### src/rtl/ram512_ctrl_if.sv
// Request/response bus between a client and the RAM sequencing front-end.
// The master issues requests and consumes responses; the slave is the controller.
interface ram512_ctrl_if #(
    parameter int AW = 9,
    parameter int DW = 16
);
    logic          req_valid;
    logic          req_ready;
    logic          req_we;
    logic [AW-1:0] req_addr;
    logic [DW-1:0] req_wdata;
    logic          rsp_valid;
    logic          rsp_ready;
    logic [DW-1:0] rsp_rdata;

    modport master (
        output req_valid, req_we, req_addr, req_wdata, rsp_ready,
        input  req_ready, rsp_valid, rsp_rdata
    );

    modport slave (
        input  req_valid, req_we, req_addr, req_wdata, rsp_ready,
        output req_ready, rsp_valid, rsp_rdata
    );
endinterface

### src/rtl/ram512_ctrl.sv
// Sequencing front-end for a 512x16 single-port RAM: clears the array after
// reset, then serves one write or read request at a time with a registered response.
//
// state   | meaning
// --------+-------------------------------------------------------------
// S_INIT  | writing INIT_VAL to address cnt, one word per cycle
// S_IDLE  | ready for a request; RAM disabled, address/data held
// S_WRITE | one-cycle RAM write of the latched address/data
// S_READ  | one-cycle RAM read; ram_dout captured on the exiting edge
// S_RESP  | response valid, waiting for the consumer handshake
module ram512_ctrl #(
    parameter int            AW       = 9,
    parameter int            DW       = 16,
    parameter bit            INIT_EN  = 1'b1,
    parameter logic [DW-1:0] INIT_VAL = '0
) (
    input  logic          clk,
    input  logic          rst_,
    ram512_ctrl_if.slave  bus,
    output logic          busy,
    output logic          ram_e,
    output logic          ram_w,
    output logic          ram_r,
    output logic [AW-1:0] ram_addr,
    output logic [DW-1:0] ram_din,
    input  logic [DW-1:0] ram_dout
);

    typedef enum logic [2:0] {
        S_INIT,
        S_IDLE,
        S_WRITE,
        S_READ,
        S_RESP
    } state_t;

    localparam state_t        RST_STATE = INIT_EN ? S_INIT : S_IDLE;
    localparam logic [AW-1:0] CNT_LAST  = '1;

    state_t        state;
    state_t        state_nx;
    logic [AW-1:0] cnt;
    logic [AW-1:0] addr_q;
    logic [DW-1:0] din_q;
    logic [DW-1:0] rdata_q;

    logic          ready_c;
    logic          valid_c;
    logic          e_c;
    logic          w_c;
    logic          r_c;
    logic          accept;
    logic          init_act;

    assign accept = (state == S_IDLE) && bus.req_valid;

    always_ff @(posedge clk or negedge rst_) begin
        if (!rst_) begin
            state   <= RST_STATE;
            cnt     <= '0;
            addr_q  <= '0;
            din_q   <= '0;
            rdata_q <= '0;
        end else begin
            state <= state_nx;
            if (state == S_INIT) begin
                cnt    <= cnt + 1'b1;
                addr_q <= cnt;
                din_q  <= INIT_VAL;
            end
            if (accept) begin
                addr_q <= bus.req_addr;
                din_q  <= bus.req_wdata;
            end
            if (state == S_READ) begin
                rdata_q <= ram_dout;
            end
        end
    end

    always_comb begin
        state_nx = state;
        ready_c  = 1'b0;
        valid_c  = 1'b0;
        e_c      = 1'b0;
        w_c      = 1'b0;
        r_c      = 1'b0;
        case (state)
            S_INIT: begin
                e_c = 1'b1;
                w_c = 1'b1;
                if (cnt == CNT_LAST) begin
                    state_nx = S_IDLE;
                end
            end
            S_IDLE: begin
                ready_c = 1'b1;
                if (bus.req_valid) begin
                    state_nx = bus.req_we ? S_WRITE : S_READ;
                end
            end
            S_WRITE: begin
                e_c      = 1'b1;
                w_c      = 1'b1;
                state_nx = S_IDLE;
            end
            S_READ: begin
                e_c      = 1'b1;
                r_c      = 1'b1;
                state_nx = S_RESP;
            end
            S_RESP: begin
                valid_c = 1'b1;
                if (bus.rsp_ready) begin
                    state_nx = S_IDLE;
                end
            end
            default: begin
                state_nx = RST_STATE;
            end
        endcase
    end

    // Strobes and handshakes are masked while rst_ is held so the reset state
    // (INIT or IDLE) presents all-zero outputs and the RAM is never written in reset.
    assign init_act = (state == S_INIT) && rst_;

    assign busy          = (state == S_INIT);
    assign bus.req_ready = ready_c & rst_;
    assign bus.rsp_valid = valid_c & rst_;
    assign bus.rsp_rdata = rdata_q;
    assign ram_e         = e_c & rst_;
    assign ram_w         = w_c & rst_;
    assign ram_r         = r_c & rst_;
    assign ram_addr      = init_act ? cnt : addr_q;
    assign ram_din       = init_act ? INIT_VAL : din_q;

endmodule

### src/flat_wrapper.sv
// flat-port wrapper written by rule: the top's interface ports become plain ports
module ram512_ctrl_flat 
#(
    parameter int            AW       = 9,
    parameter int            DW       = 16,
    parameter bit            INIT_EN  = 1'b1,
    parameter logic [DW-1:0] INIT_VAL = '0
)
  (clk, rst_, busy, ram_e, ram_w, ram_r, ram_addr, ram_din, ram_dout, bus_req_valid, bus_req_we, bus_req_addr, bus_req_wdata, bus_rsp_ready, bus_req_ready, bus_rsp_valid, bus_rsp_rdata);
  ram512_ctrl_if #(.AW(AW), .DW(DW)) bus_i ();
  input  logic clk;
  input  logic rst_;
  output logic busy;
  output logic ram_e;
  output logic ram_w;
  output logic ram_r;
  output logic [AW-1:0] ram_addr;
  output logic [DW-1:0] ram_din;
  input  logic [DW-1:0] ram_dout;
  input wire logic [$bits(bus_i.req_valid)-1:0] bus_req_valid;
  input wire logic [$bits(bus_i.req_we)-1:0] bus_req_we;
  input wire logic [$bits(bus_i.req_addr)-1:0] bus_req_addr;
  input wire logic [$bits(bus_i.req_wdata)-1:0] bus_req_wdata;
  input wire logic [$bits(bus_i.rsp_ready)-1:0] bus_rsp_ready;
  output wire logic [$bits(bus_i.req_ready)-1:0] bus_req_ready;
  output wire logic [$bits(bus_i.rsp_valid)-1:0] bus_rsp_valid;
  output wire logic [$bits(bus_i.rsp_rdata)-1:0] bus_rsp_rdata;
  assign bus_i.req_valid = bus_req_valid;
  assign bus_i.req_we = bus_req_we;
  assign bus_i.req_addr = bus_req_addr;
  assign bus_i.req_wdata = bus_req_wdata;
  assign bus_i.rsp_ready = bus_rsp_ready;
  assign bus_req_ready = bus_i.req_ready;
  assign bus_rsp_valid = bus_i.rsp_valid;
  assign bus_rsp_rdata = bus_i.rsp_rdata;
  ram512_ctrl #(.AW(AW), .DW(DW), .INIT_EN(INIT_EN), .INIT_VAL(INIT_VAL)) u_core (.clk(clk), .rst_(rst_), .bus(bus_i), .busy(busy), .ram_e(ram_e), .ram_w(ram_w), .ram_r(ram_r), .ram_addr(ram_addr), .ram_din(ram_din), .ram_dout(ram_dout));
endmodule
### config.mk
export PLATFORM = ihp-sg13g2
export DESIGN_NAME = ram512_ctrl_flat
export DESIGN_NICKNAME = d
export VERILOG_FILES = /design/src/rtl/ram512_ctrl_if.sv /design/src/rtl/ram512_ctrl.sv /design/src/flat_wrapper.sv
export SDC_FILE = /design/constraint.sdc
export NUM_CORES = 1
export LEC_CHECK = 0
export BUFFER_PORTS_ARGS = -buffer_cell sg13g2_buf_4
export CAP_MARGIN = 20
export CORE_MARGIN = 20
export CORE_UTILIZATION = 30
export CTS_CLUSTER_SIZE = 5
export DETAILED_ROUTE_END_ITERATION = 10
export GPL_TIMING_DRIVEN = 1
export PLACE_DENSITY_LB_ADDON = 0.08
export SLEW_MARGIN = 30
export SYNTH_ARGS = -nofsm -noshare
export SYNTH_HDL_FRONTEND = slang
export SYNTH_SLANG_ARGS = --single-unit
### constraint.sdc
create_clock -name clk -period 1.1 [get_ports clk]
set_input_delay 0.055 -clock clk [delete_from_list [all_inputs] [get_ports clk]]
set_output_delay 0.055 -clock clk [all_outputs]
set_load 0.02 [all_outputs]
### ihp-sg13g2_excerpts/config.mk
# From ihp-sg13g2/config.mk (excerpt)
# The design's config.mk overrides what is set with ?=.
export DONT_USE_CELLS += \
sg13g2_lgcp_1 \
sg13g2_sighold \
sg13g2_slgcp_1 \
sg13g2_dfrbp_2
export CORE_MARGIN ?= 17.5
export PLACE_DENSITY ?= 0.65
export MIN_ROUTING_LAYER    ?= Metal2
export MAX_ROUTING_LAYER    ?= Metal5
### ihp-sg13g2_excerpts/tech.lef
# From ihp-sg13g2/lef/sg13g2_tech.lef (excerpt)
LAYER Metal2
  TYPE ROUTING ;
  DIRECTION VERTICAL ;
  PITCH 0.48 ;
  WIDTH 0.20 ;
END Metal2
LAYER Metal3
  TYPE ROUTING ;
  DIRECTION HORIZONTAL ;
  PITCH 0.42 ;
  WIDTH 0.20 ;
END Metal3
LAYER Metal4
  TYPE ROUTING ;
  DIRECTION VERTICAL ;
  PITCH 0.48 ;
  WIDTH 0.20 ;
END Metal4
LAYER Metal5
  TYPE ROUTING ;
  DIRECTION HORIZONTAL ;
  PITCH 0.42 ;
  WIDTH 0.20 ;
END Metal5
# From ihp-sg13g2/lef/sg13g2_stdcell.lef (excerpt)
SITE CoreSite
  CLASS CORE ;
  SIZE 0.48 BY 3.78 ;
END CoreSite
### ihp-sg13g2_excerpts/setRC.tcl
# From ihp-sg13g2/setRC.tcl (excerpt)
# kohm/um and pF/um, for estimates until the routed wires are extracted.
set_layer_rc -layer Metal2 -resistance 2.53519E-03 -capacitance 1.69121E-04
set_layer_rc -layer Metal3 -resistance 1.54329E-03 -capacitance 1.82832E-04
set_layer_rc -layer Metal4 -resistance 6.31424E-04 -capacitance 1.66454E-04
set_layer_rc -layer Metal5 -resistance 6.84051E-04 -capacitance 8.57431E-05
set_wire_rc -signal -resistance 2.07259E-03 -capacitance 1.73072E-04
set_wire_rc -clock -resistance 2.48603E-03 -capacitance 1.44812E-04
### ihp-sg13g2_excerpts/cells.lib
/* An excerpt, not the whole library; the values are those that the flow read. Cells: for some kinds
   of gate, the type with the most instances after synthesis of the first run. Some cells of the
   worst setup path after layout of the first run are included. Some of that path's arcs have their
   delay table, in full. The other tables are samples, cut to their first index points. Other cells,
   attributes and tables are omitted. */
/* ihp-sg13g2/lib/sg13g2_stdcell_typ_1p20V_25C.lib */
library (sg13g2_stdcell_typ_1p20V_25C) {
  delay_model : table_lookup;
  capacitive_load_unit (1,pf);
  leakage_power_unit : "1pW";
  time_unit : "1ns";
  voltage_unit : "1V";
  input_threshold_pct_fall : 50;
  input_threshold_pct_rise : 50;
  nom_temperature : 25;
  nom_voltage : 1.2;
  output_threshold_pct_fall : 50;
  output_threshold_pct_rise : 50;
  slew_lower_threshold_pct_fall : 20;
  slew_lower_threshold_pct_rise : 20;
  slew_upper_threshold_pct_fall : 80;
  slew_upper_threshold_pct_rise : 80;
  operating_conditions (sg13g2_stdcell_typ_1p20V_25C) {
    process : 1;
    temperature : 25;
    voltage : 1.2;
  }
  lu_table_template (TIMING_DELAY_7x7ds1) {
    variable_1 : input_net_transition;
    variable_2 : total_output_net_capacitance;
  }
  power_lut_template (passive_POWER_7x1ds1) {
    variable_1 : input_transition_time;
  }
  cell (sg13g2_and2_1) {
    area : 9.072;
    cell_leakage_power : 137.61;
    pin (X) {
      direction : "output";
      function : "(A*B)";
      max_capacitance : 0.3;
    }
    pin (A) {
      direction : "input";
      capacitance : 0.00254256;
    }
    pin (B) {
      direction : "input";
      capacitance : 0.00253612;
    }
  }
  cell (sg13g2_buf_8) {
    area : 23.5872;
    pin (X) {
      direction : "output";
      function : "A";
      max_capacitance : 2.4;
      timing () {
        related_pin : "A";
        timing_sense : positive_unate;
        timing_type : combinational;
        cell_rise (TIMING_DELAY_7x7ds1) {
          index_1 ("0.0186, 0.0966, 0.174, 0.3294, 0.6408, 1.263, 2.5074");
          index_2 ("0.001, 0.1872, 0.312, 0.5184, 0.864, 1.44, 2.4");
          values ( \
            "0.0558704, 0.128711, 0.172578, 0.244419, 0.365035, 0.565099, 0.898737", \
            "0.0936785, 0.167695, 0.211413, 0.283443, 0.403843, 0.604508, 0.938082", \
            "0.118276, 0.194256, 0.23788, 0.309986, 0.430223, 0.630608, 0.964049", \
            "0.153844, 0.234287, 0.277558, 0.348997, 0.468887, 0.668695, 1.00243", \
            "0.202884, 0.292883, 0.335451, 0.406911, 0.526009, 0.725633, 1.05896", \
            "0.269509, 0.377137, 0.419155, 0.489546, 0.608051, 0.806617, 1.13888", \
            "0.359444, 0.487487, 0.536873, 0.606497, 0.725066, 0.923544, 1.25452" \
          );
        }
      }
    }
    pin (A) {
      direction : "input";
      capacitance : 0.00856578;
    }
  }
  cell (sg13g2_dfrbpq_1) {
    area : 48.9888;
    cell_leakage_power : 510.516;
    pin (Q) {
      direction : "output";
      function : "IQ";
      max_capacitance : 0.3;
    }
    pin (CLK) {
      direction : "input";
      capacitance : 0.00276968;
      internal_power () {
        rise_power (passive_POWER_7x1ds1) {
          index_1 ("0.0186, 0.0966, 0.174");
          values ( \
            "0.0110468, 0.0106605, 0.0106869" \
          );
        }
      }
    }
    pin (D) {
      direction : "input";
      capacitance : 0.00141962;
    }
    pin (RESET_B) {
      direction : "input";
      capacitance : 0.00508666;
    }
    ff (IQ,IQN) {
      clear : "RESET_B'";
      clocked_on : "CLK";
      next_state : "D";
    }
  }
  cell (sg13g2_dfrbpq_2) {
    area : 50.8032;
    pin (Q) {
      direction : "output";
      function : "IQ";
      max_capacitance : 0.6;
      timing () {
        related_pin : "CLK";
        timing_sense : non_unate;
        timing_type : rising_edge;
        cell_fall (TIMING_DELAY_7x7ds1) {
          index_1 ("0.0186, 0.0966, 0.174, 0.3294, 0.6408, 1.263, 2.5074");
          index_2 ("0.001, 0.0468, 0.078, 0.1296, 0.216, 0.36, 0.6");
          values ( \
            "0.166796, 0.229169, 0.264228, 0.321604, 0.417295, 0.576601, 0.841756", \
            "0.204373, 0.266674, 0.301771, 0.359087, 0.454836, 0.614001, 0.879566", \
            "0.229688, 0.291984, 0.327085, 0.384473, 0.480137, 0.639458, 0.904642", \
            "0.266348, 0.328652, 0.363775, 0.42114, 0.516847, 0.676008, 0.941281", \
            "0.317347, 0.379652, 0.414753, 0.472102, 0.567793, 0.727, 0.992259", \
            "0.386113, 0.448498, 0.483598, 0.540978, 0.636648, 0.795895, 1.06114", \
            "0.47277, 0.535037, 0.570129, 0.627507, 0.723248, 0.882508, 1.14765" \
          );
        }
      }
    }
    pin (CLK) {
      direction : "input";
      capacitance : 0.00277906;
    }
    pin (D) {
      direction : "input";
      capacitance : 0.00142328;
    }
    pin (RESET_B) {
      direction : "input";
      capacitance : 0.00513072;
    }
    ff (IQ,IQN) {
      clear : "RESET_B'";
      clocked_on : "CLK";
      next_state : "D";
    }
  }
  cell (sg13g2_mux2_1) {
    area : 18.144;
    cell_leakage_power : 246.339;
    pin (X) {
      direction : "output";
      function : "(!S*A0)+(S*A1)";
      max_capacitance : 0.3;
    }
    pin (A0) {
      direction : "input";
      capacitance : 0.00278055;
    }
    pin (A1) {
      direction : "input";
      capacitance : 0.00288461;
    }
    pin (S) {
      direction : "input";
      capacitance : 0.00505031;
    }
  }
  cell (sg13g2_nor3_1) {
    area : 9.072;
    pin (Y) {
      direction : "output";
      function : "!(A+B+C)";
      max_capacitance : 0.3;
      timing () {
        related_pin : "A";
        timing_sense : negative_unate;
        timing_type : combinational;
        cell_rise (TIMING_DELAY_7x7ds1) {
          index_1 ("0.0186, 0.0966, 0.174, 0.3294, 0.6408, 1.263, 2.5074");
          index_2 ("0.001, 0.0234, 0.039, 0.0648, 0.108, 0.18, 0.3");
          values ( \
            "0.0767666, 0.275602, 0.412142, 0.637529, 1.01487, 1.64369, 2.69153", \
            "0.10234, 0.302984, 0.439952, 0.666129, 1.04405, 1.67329, 2.72087", \
            "0.117871, 0.324683, 0.461865, 0.68812, 1.06613, 1.6956, 2.74491", \
            "0.138629, 0.36402, 0.503558, 0.730314, 1.10864, 1.73853, 2.78774", \
            "0.162883, 0.429912, 0.579687, 0.813857, 1.19485, 1.82446, 2.87327", \
            "0.189889, 0.530382, 0.701577, 0.958264, 1.3575, 1.99605, 3.04455", \
            "0.23146, 0.67351, 0.885641, 1.18532, 1.63072, 2.31122, 3.38852" \
          );
        }
      }
    }
    pin (A) {
      direction : "input";
      capacitance : 0.00301098;
    }
    pin (B) {
      direction : "input";
      capacitance : 0.00302226;
    }
    pin (C) {
      direction : "input";
      capacitance : 0.00289876;
    }
  }
}
# Word-level counts from Yosys, hierarchy flattened
# Cells that the tools add are included.
# op_classes
n_addsub,1
multipliers,0
div_mod_pow,0
n_lt_le_gt_ge,0
n_eq_ne,8
shift,0
mux,16
bitwise_logic,5
n_reduce_logical,7
# op_table
op,count
$mux 16,3
$mux 9,3
$pmux 3 s5,1
$add 9x1->9 const B,1
$eq 9x9->1 const B,1
$mux 3,3
$eq 3x2->1 const B,2
$mux 1,6
$and 1x1->1,5
$ne 2x2->1 const B,2
$eq 3x1->1 const B,1
$eq 3x3->1 const B,1
$logic_not 3->1,1
$reduce_and 3->1,1
$reduce_or 3->1,1
$logic_and 1x1->1,2
$ne 2x1->1 const B,1
$reduce_bool 2->1,1
$reduce_or 2->1,1
# totals
ff_bits,53
latchBits,0
ramBits,0
mem_bits_ro,0
in_bits,46
output_inout_bits,47
memories,0

# Depth between registers and ports, before layout
# Gate-level depths: netlist of the first run.
# logic_depth
word_depth,4
depth_mapped,5

# Worst setup path before layout of the first run
# Ideal clock, no wire load.
# synth_path
path_kind,reg-to-output
startpoint,register u_core.state[0]
endpoint,output ram_e
arrival_ns,0.874
path_slack_ns,0.171
path_stages_with_launch,5
path_buffers,1
cell_sequence,dfrbpq_1 nor2b_2 buf_2 and3_1 or2_1
# synth_between
elab_chain_len,4
word_cells_on_any_way,6
cone_classes,eq/ne: 2; mux: 1; bitwise: 1; reduce/logical: 2
# synth_lines
item,line_no,rtl
start: declaration,ram512_ctrl.sv:40,state_t state;
start signal: assignment,ram512_ctrl.sv:65,state <= state_nx;
$eq 3x2->1 or $logic_not 3->1 (tied branches),ram512_ctrl.sv:88,case (state)
$reduce_or 3->1 (no source line) *,n/a,
$mux 1 *,ram512_ctrl.sv:88,
$and 1x1->1 *,ram512_ctrl.sv:132,assign ram_e = e_c & rst_;
end: declaration,flat_wrapper.sv:14,output logic ram_e;
# Mark *: on every way between the ends. The rest lies on a longest branch, timed or not.

# Worst setup path after layout of the first run
# layout_path
startpoint,register u_core.state[0]
endpoint,output busy
# layout_between
elab_chain_len,1
# layout_lines
item,line_no,rtl
$logic_not 3->1,ram512_ctrl.sv:128,assign busy = (state == S_INIT);
end: declaration,flat_wrapper.sv:13,output logic busy;
# Every way passes these cells.

# Cells and area after synthesis of the first run, for the excerpt's cell types
# synth_cells_by_type
cell_type,count,total_area_um2
dfrbpq_1,53,2596.4
mux2_1,45,816.5
and2_1,25,226.8
buf_8,5,117.9
nor3_1,1,9.1
types not in the excerpt (24),94,999.7
total,223,4766.4

# Cell delays on the worst setup path of the routed design of the first run
# Extracted parasitics: loads include the wires, and delays are computed at the effective capacitance, not at the whole load.
# layout_path_start
path_kind,reg-to-output
launch_clk_at_ns,0.2312
# layout_arcs
cell_type,arc,edges,input_wire_delay_ns,input_transition_ns,load_cap_pF,arc_delay_ns,out_arrival_ns
dfrbpq_2,CLK->Q,rise->fall,0.0000,0.0512,0.0188,0.2066,0.4378
nor3_1,A->Y,fall->rise,0.0001,0.0414,0.0105,0.1685,0.6064
buf_8,A->X,rise->rise,0.0001,0.1633,0.0496,0.1342,0.7407
buf_4,A->X,rise->rise,0.0006,0.0423,0.0337,0.1101,0.8513
buf_8,A->X,rise->rise,0.0005,0.0492,0.0346,0.0837,0.9355
buf_4,A->X,rise->rise,0.0010,0.0309,0.0224,0.0948,1.0313
# layout_capture
arrival_ns,1.0316
t_required_ns,1.0450
path_slack_ns,0.0134

==> results of run 1 <==
[cells in the mapped netlist, drive strengths merged]
master and instances:
inv 9, nand4 5, nor3 1, a22oi 1
nand2 6, dfrbpq 53, xnor2 8, xor2 1
and2 25, a21o 1, nand2b 2, and4 1
o21ai 1, nand3b 1, nor2 2, nor2b 19
a221oi 7, or3 7, or2 2, buf 14
nand3 3, and3 9, mux2 45
[layer usage]
metal   global-route usage  up-vias
Metal1                   -     1151
Metal2              0.1254      927
Metal3             0.09048       12
Metal4                   0        0
Metal5                   0        -
[logic make-up after synthesis]
kind of cell | synth area share
AO/OA/AOI/OAI | 0.02816
XOR/XNOR | 0.02741
buffers and inverters | 0.05367
flip-flops | 0.5447
multiplexers | 0.1713
AND/OR/NAND/NOR | 0.1747
[registers in the layout, indices dropped and copies added, names as in the netlist]
signal	flops
u_core.addr_q	9
u_core.bus.rsp_rdata	16
u_core.cnt	9
u_core.din_q	16
u_core.state	3
[worst max-delay path, stage by stage, from the launching register on]
cell	delay (ps)
dfrbpq_2	210
nor3_1	170
buf_8	130
buf_4	110
buf_8	80
buf_4	90
[timing repair]
item / 4_1_cts / 5_1_grt
pin swaps: 1 / 3
setup buffers: 7 / 5
hold buffers: 18 / 15
resized for setup: 17 / 11
endpoints found under the hold margin: 18 / 15
setup endpoints to repair: 28 / 47
[worst max-delay path by stage]
stage / end / slack (ps)
floorplan: ram_e / 170
global placement: ram_din[7] / 60
detailed placement: u_core.din_q[11] / 60
CTS: ram_addr[3] / -8
global route: ram_addr[3] / -60
finish: busy / 10
[power by group]
group	switching [mW]	internal, mW
logic	0.118	0.237
registers	0.00977	2.57
clock network	0.428	0.311
total	0.556	3.12
[metrics by stage]
step | util | instance area [um^2] | std cells | total power [mW]
final | 0.4735 | 7203 | 394 | 3.676
after global routing | 0.4735 | 7203 | 394 | 3.799
after CTS | 0.4491 | 6831 | 374 | 3.673
after detailed placement | 0.4101 | 6238 | 337 | 2.875
after global placement | 0.4101 | 6238 | 337 | 2.875
after floorplan | - | 4766 | 223 | 2.687
[layout make-up]
cell class	instances	area share
flip-flops and latches	53	0.3612
repair buffers	173	0.3458
multi-input cells	147	0.2657
clock buffers	9	0.01814
inverters	9	0.006801
clock inverters	3	0.002267
==> metrics.cfg, run 1 <==
[die]
tap_cells = 0
die_w_um = 166.0
dieArea_um2 = 27570
fp.coreArea_um2 = 15210
rows = 32
initial_core_util = 0.3133
die_h_um = 166.0
ioPinCount = 93

[global_routing]
grt_pass1_wl_mm = 16.29
grt_pass1_vias = 2425
grt-ovfl-total = 0
grt_usage = 0.05301
grt_max_degree = 9
antenna_found_initial = 0

[clocking]
cts.sinks = 53
clk_pin_slew_ps = 50
htree_levels = 3
clk_latency_ps = 230
cts-root-buf = buf_4
cts_made_buffers = 9
cts_tree = built
clock_path_buffers = 2

[detailed_routing]
drtIter0Drc = 54
top_layer = Metal4
dr.pass1.iters = 4
viasPerCell = 5.305
wl_per_cell_um = 27.00
vias = 2090
wl_metal2_mm = 5.582
postRouteAntennaNets = 0
drt_wl_total_mm = 10.64
drc = 0
wl_metal4_um = 81
wl_metal3_mm = 4.975

[finish]
area_delta_synth_final_pct = 51.12
register_area_um2 = 2602
fin_nets = 439
multi_input_area_um2 = 1914
fill_cells = 873
num_antenna_cells = 0
drive_gt1_frac = 0.3299
final_common_cell = buf_4
most-common-layout-cells = buf_4, dfrbpq_1, mux2_1, dlygate4sd3_1, buf_1

[critical_path]
worstSetupStartpoint = u_core.state[0]
crit_fanout = 8
setup.worst_path.end_class = output port
criticalPathCategory = reg -> out
required_ps = 1040
rrSetupSlack_ps = 90
worst_r2r_startpoint = u_core.state[1]
cp.arrival_ps = 1030
reg2reg_to = u_core.addr_q[2]
startpoint_type = flop
rr_worst_depth = 6

[place]
dp_slack_ps = 61.55
gp_congestion = 0.5335
portBuffers = 92
place_hpwl_mm = 8.450

[timing]
finalSetupViolCount = 0
finalMaxSlewViolations = 0
period_minus_slack_ps = 1087
setup_tns_ps = 0
finalCritPeriodShare = 0.9879
tightest_slew_ps = 223.8
timing.slew.headroom = 0.9107
drv_fanout = 0
grt_setup_unrepaired = yes
fin_hold_ws_ps = 15.53
layout_setup_ws_ps = 13.36
hold_violations = 0
timing.fmax_mhz = 920.3
fin_worst_skew_ps = 4.742

[yosys]
yosysSeqAreaShare = 0.5447
syn_avg_cell_area_um2 = 21.37
synth_top_cell_by_area = dfrbpq_1
synth.cell_area_um2 = 4766
synth_warnings = 1
yosys-top-cells-area = dfrbpq_1, mux2_1, and2_1
netlist_instances = 223
syn_nets = 269
synth_top_area_share = 0.5447
ys_types = 29
synth_seq_cells = 53

[hold_path]
hold_end = u_core.bus.rsp_rdata[4]
hold_depth = 2
hold_class = in -> reg
worstHoldStart = ram_dout[4]

[outcome]
status = finished clean

[power]
power_per_cell_area_nw_per_um2 = 510.4
leakagePower_nw = 565.0
peakVddDrop_mv = 8.063

[flow_run]
cap_viol_max_count = 0

(Power assumes the default switching activity.)
==> run 2, diff against run 1 <==
Settings changed: CORE_UTILIZATION 30 to 42.
==> metrics.cfg, run 2 (synthesis gave the netlist of run 1 again) <==
[die]
fp.coreArea_um2 = 10830
ioPinCount = 93
initial_core_util = 0.4403
tap_cells = 0
dieArea_um2 = 21470
die_w_um = 146.5
rows = 27
die_h_um = 146.5

[global_routing]
grt_pass1_wl_mm = 15.24
grt_usage = 0.06345
grt_busiest_layer = Metal2
grt_pass1_vias = 2246
metal4_usage = 0
grt_max_degree = 9
grt-ovfl-total = 0
antenna_found_initial = 0
grt_use_metal2 = 0.1571
gr-usage-metal3 = 0.1031

[timing]
timing.fmax_mhz = 896.8
fin_hold_ws_ps = 13.96
finalMaxSlewViolations = 0
finalSetupViolCount = 7
period_minus_slack_ps = 1115
tightest_slew_ps = 233.2
timing.slew.headroom = 0.9070
layout_setup_ws_ps = -15.08
setup_tns_ps = -34.34
finalCritPeriodShare = 1.014
drv_fanout = 0
fin_worst_skew_ps = 3.981
hold_violations = 0
grt_setup_unrepaired = yes

[critical_path]
cp.arrival_ps = 1060
required_ps = 1040
criticalPathCategory = reg -> out
setup.worst_path.end_class = output port
crit_fanout = 8
startpoint_type = flop

[finish]
area_delta_synth_final_pct = 49.79
drive_gt1_frac = 0.3368
num_antenna_cells = 0
fill_cells = 518
final_common_cell = buf_4
stdcell_area_um2 = 7140
fin_nets = 434
fin_cells = 389
utilization = 0.6595
most-common-layout-cells = buf_4, dfrbpq_1, mux2_1, dlygate4sd3_1, buf_1

[detailed_routing]
vias = 2085
wl_metal4_um = 38
wl_metal3_mm = 4.448
viasPerCell = 5.360
drtIter0Drc = 81
drt_wl_total_mm = 10.23
wl_per_cell_um = 26.30
postRouteAntennaNets = 0
drc = 0
wl_metal2_mm = 5.744
dr.pass1.iters = 4

[hold_path]
hold_class = in -> reg

[power]
total_power_mw = 3.645
power_per_cell_area_nw_per_um2 = 510.6
peakVddDrop_mv = 8.754
leakagePower_nw = 296.6

[place]
gp_congestion = 0.5716
place_hpwl_mm = 7.840
dp_slack_ps = 84.64
portBuffers = 92
place_area_um2 = 6216
placed_cells = 334

[clocking]
cts_tree = built
cts-root-buf = buf_4
cts.sinks = 53
htree_levels = 3
clk_pin_slew_ps = 50
clk_latency_ps = 230
cts_made_buffers = 9
clock_path_buffers = 2

[outcome]
violations = negative setup slack
status = complete, but fails checks

[flow_run]
cap_viol_max_count = 0

[run 2: cell count changes in the layout (fill, tap and decap cells not counted), sizes merged]
cell,before,now
dlygate4sd3,33,30
buf,149,147
[run 2: worst paths after layout]
path	from	endpoint	slack (ps)	cells past startpoint
setup / recovery	u_core.state[0]	ram_din[7]	-20	6
hold / removal	ram_dout[8]	u_core.bus.rsp_rdata[8]	10	2
setup reg to reg	u_core.state[0]	u_core.addr_q[6]	30	6
hold reg to reg	u_core.cnt[8]	u_core.cnt[8]	320	1
max in group asynchronous	rst_	u_core.bus.rsp_rdata[9]	520	3
min in group asynchronous	rst_	u_core.din_q[4]	150	2
[run 2: final cells by class]
cell class | count | area (um^2) | area share
Clock inverter | 3 | 16.33 | 0.002287
Clock buffer | 9 | 130.6 | 0.01830
Inverter | 9 | 50.80 | 0.007116
Timing Repair Buffer | 168 | 2420 | 0.3390
Multi-Input combinational cell | 147 | 1920 | 0.2689
Sequential cell | 53 | 2602 | 0.3644
[run 2: per-layer routing]
layer	vias up	part of all wire
Metal1	1141	-
Metal2	930	0.56
Metal4	0	0.0037
Metal3	14	0.43
Metal5	-	0
[run 2: power by group]
part	switching (mW)	internal (mW)
Combinational	0.115	0.225
Clock	0.411	0.310
Sequential	0.0102	2.57
Total	0.536	3.11
[run 2: timing repair]
item	4_1_cts	5_1_grt
hold buffers	5	25
gates cloned	0	0
endpoints found under the hold margin	5	25
pin swaps	1	2
gates resized for setup	13	15
endpoints found under the setup margin	25	55
setup buffers	6	7
[run 2: critical path, stage by stage, from the launching register on]
cell	delay, ps
dfrbpq_2	200
nor2_2	60
nand3_1	140
buf_2	150
buf_8	90
and2_1	90
buf_4	90
==> run 3, diff against run 2 <==
Settings changed: CTS_BUF_LIST set to sg13g2_buf_8.
==> metrics.cfg, run 3 (synthesis gave the netlist of run 1 again) <==
[clocking]
cts_hold_buf = 0
cts-root-buf = buf_8
clk_pin_slew_ps = 30
clock_path_buffers = 2
cts_made_buffers = 9
clk_latency_ps = 170
cts_tree = built
htree_levels = 3
cts.sinks = 53

[detailed_routing]
drtIter0Drc = 63
dr.pass1.iters = 4
wl_per_cell_um = 27.47
drc = 0
vias = 1951
viasPerCell = 5.558
postRouteAntennaNets = 0
drt_wl_total_mm = 9.641

[finish]
area_delta_synth_final_pct = 37.80
drive_gt1_frac = 0.3618
most-common-layout-cells = buf_4, dfrbpq_1, mux2_1, and2_1, buf_1
fin_nets = 396
fin_cells = 351
multi_input_area_um2 = 1916
final_common_cell = buf_4
num_antenna_cells = 0
fill_cells = 558
register_area_um2 = 2602

[critical_path]
startpoint_type = flop
criticalPathCategory = reg -> out
max_stage_delay_ps = 210
path_cells = nor2_2, nand3_1, buf_2, mux2_1, buf_8
crit_fanout = 6
cp.arrival_ps = 1010
cp_slowest_cell = dfrbpq_2
required_ps = 1040
setup.worst_path.end_class = output port

[hold_path]
hold_class = in -> reg

[place]
placed_cells = 334
dp_slack_ps = 84.64
gp_congestion = 0.5716
portBuffers = 92
place_hpwl_mm = 7.840

[timing]
period_minus_slack_ps = 1062
drv_fanout = 0
hold_violations = 0
tightest_slew_ps = 227.6
finalMaxSlewViolations = 0
setup_tns_ps = 0
finalSetupViolCount = 0
timing.fmax_mhz = 941.8
grt_setup_unrepaired = yes
timing.slew.headroom = 0.9092
layout_setup_ws_ps = 38.24
fin_worst_skew_ps = 2.467
finalCritPeriodShare = 0.9652

[global_routing]
grt_pass1_wl_mm = 14.93
grt_usage = 0.06248
grt_pass1_vias = 2191
grt-ovfl-total = 0
grt_max_degree = 9
antenna_found_initial = 0

[power]
leakagePower_nw = 320.3
total_power_mw = 3.923
peakVddDrop_mv = 4.878
power_per_cell_area_nw_per_um2 = 597.2

[die]
rows = 27
die_h_um = 146.5
dieArea_um2 = 21470
fp.coreArea_um2 = 10830
die_w_um = 146.5
initial_core_util = 0.4403
ioPinCount = 93
tap_cells = 0

[outcome]
status = finished clean

[flow_run]
cap_viol_max_count = 0

==> run 3: repair_timing <==
item / 4_1_cts / 5_1_grt
setup endpoints to repair: 24 / 18
pin swaps: 1 / 2
setup buffers: 1 / 4
resized for setup: 9 / 8
cloned: 0 / 0
endpoints found under the hold margin: 0 / 0
==> run 3: cell type report <==
class	instances	area share
multi-input cells	147	0.2917
clock buffers	9	0.03232
clock inverters	3	0.002486
flip-flops and latches	53	0.3961
repair buffers	130	0.2696
inverters	9	0.007735
==> run 3: routing by layer <==
layer	routed length, um	up-vias	global-route usage
Metal5	0	-	0
Metal3	4384	14	0.1013
Metal1	-	1066	-
Metal2	5201	871	0.1549
Metal4	56	0	0
==> run 3: worst max-delay path: cells and delay by family, from the launching register on <==
kind                   cells  cell delay, ps
buffers and inverters      2             240
DFF                        1             210
muxes                      1             170
and+or+nand+nor            2             210
==> run 3: final timing paths <==
| check | startpoint | slack [ps] | to | depth (start not counted) |
|---|---|---|---|---|
| max in group asynchronous | rst_ | 470 | u_core.bus.rsp_rdata[8] | 3 |
| min in group asynchronous | rst_ | 210 | u_core.din_q[4] | 2 |
| worst max-delay path | u_core.state[2] | 40 | ram_addr[1] | 5 |
| worst min register to register | u_core.cnt[8] | 310 | u_core.cnt[8] | 1 |
| worst max register to register | u_core.state[2] | 80 | u_core.addr_q[6] | 6 |
| worst min-delay path | ram_dout[13] | 70 | u_core.bus.rsp_rdata[13] | 2 |
==> run 3: metrics by stage <==
stage	cell area, um^2	util	hold WS (ps)
6_report	6568	0.6067	70.92
5_1_grt	6568	0.6067	58.07
4_1_cts	6479	0.5985	60.32
3_5_place_dp	6216	0.5742	250.1
3_3_place_gp	6216	0.5742	249.5
2_1_floorplan	4766	-	152.0
==> run 3: report_power, final <==
group,internal (mW),switching [mW]
Combinational,0.161,0.102
Sequential,2.58,0.00999
Clock,0.610,0.454
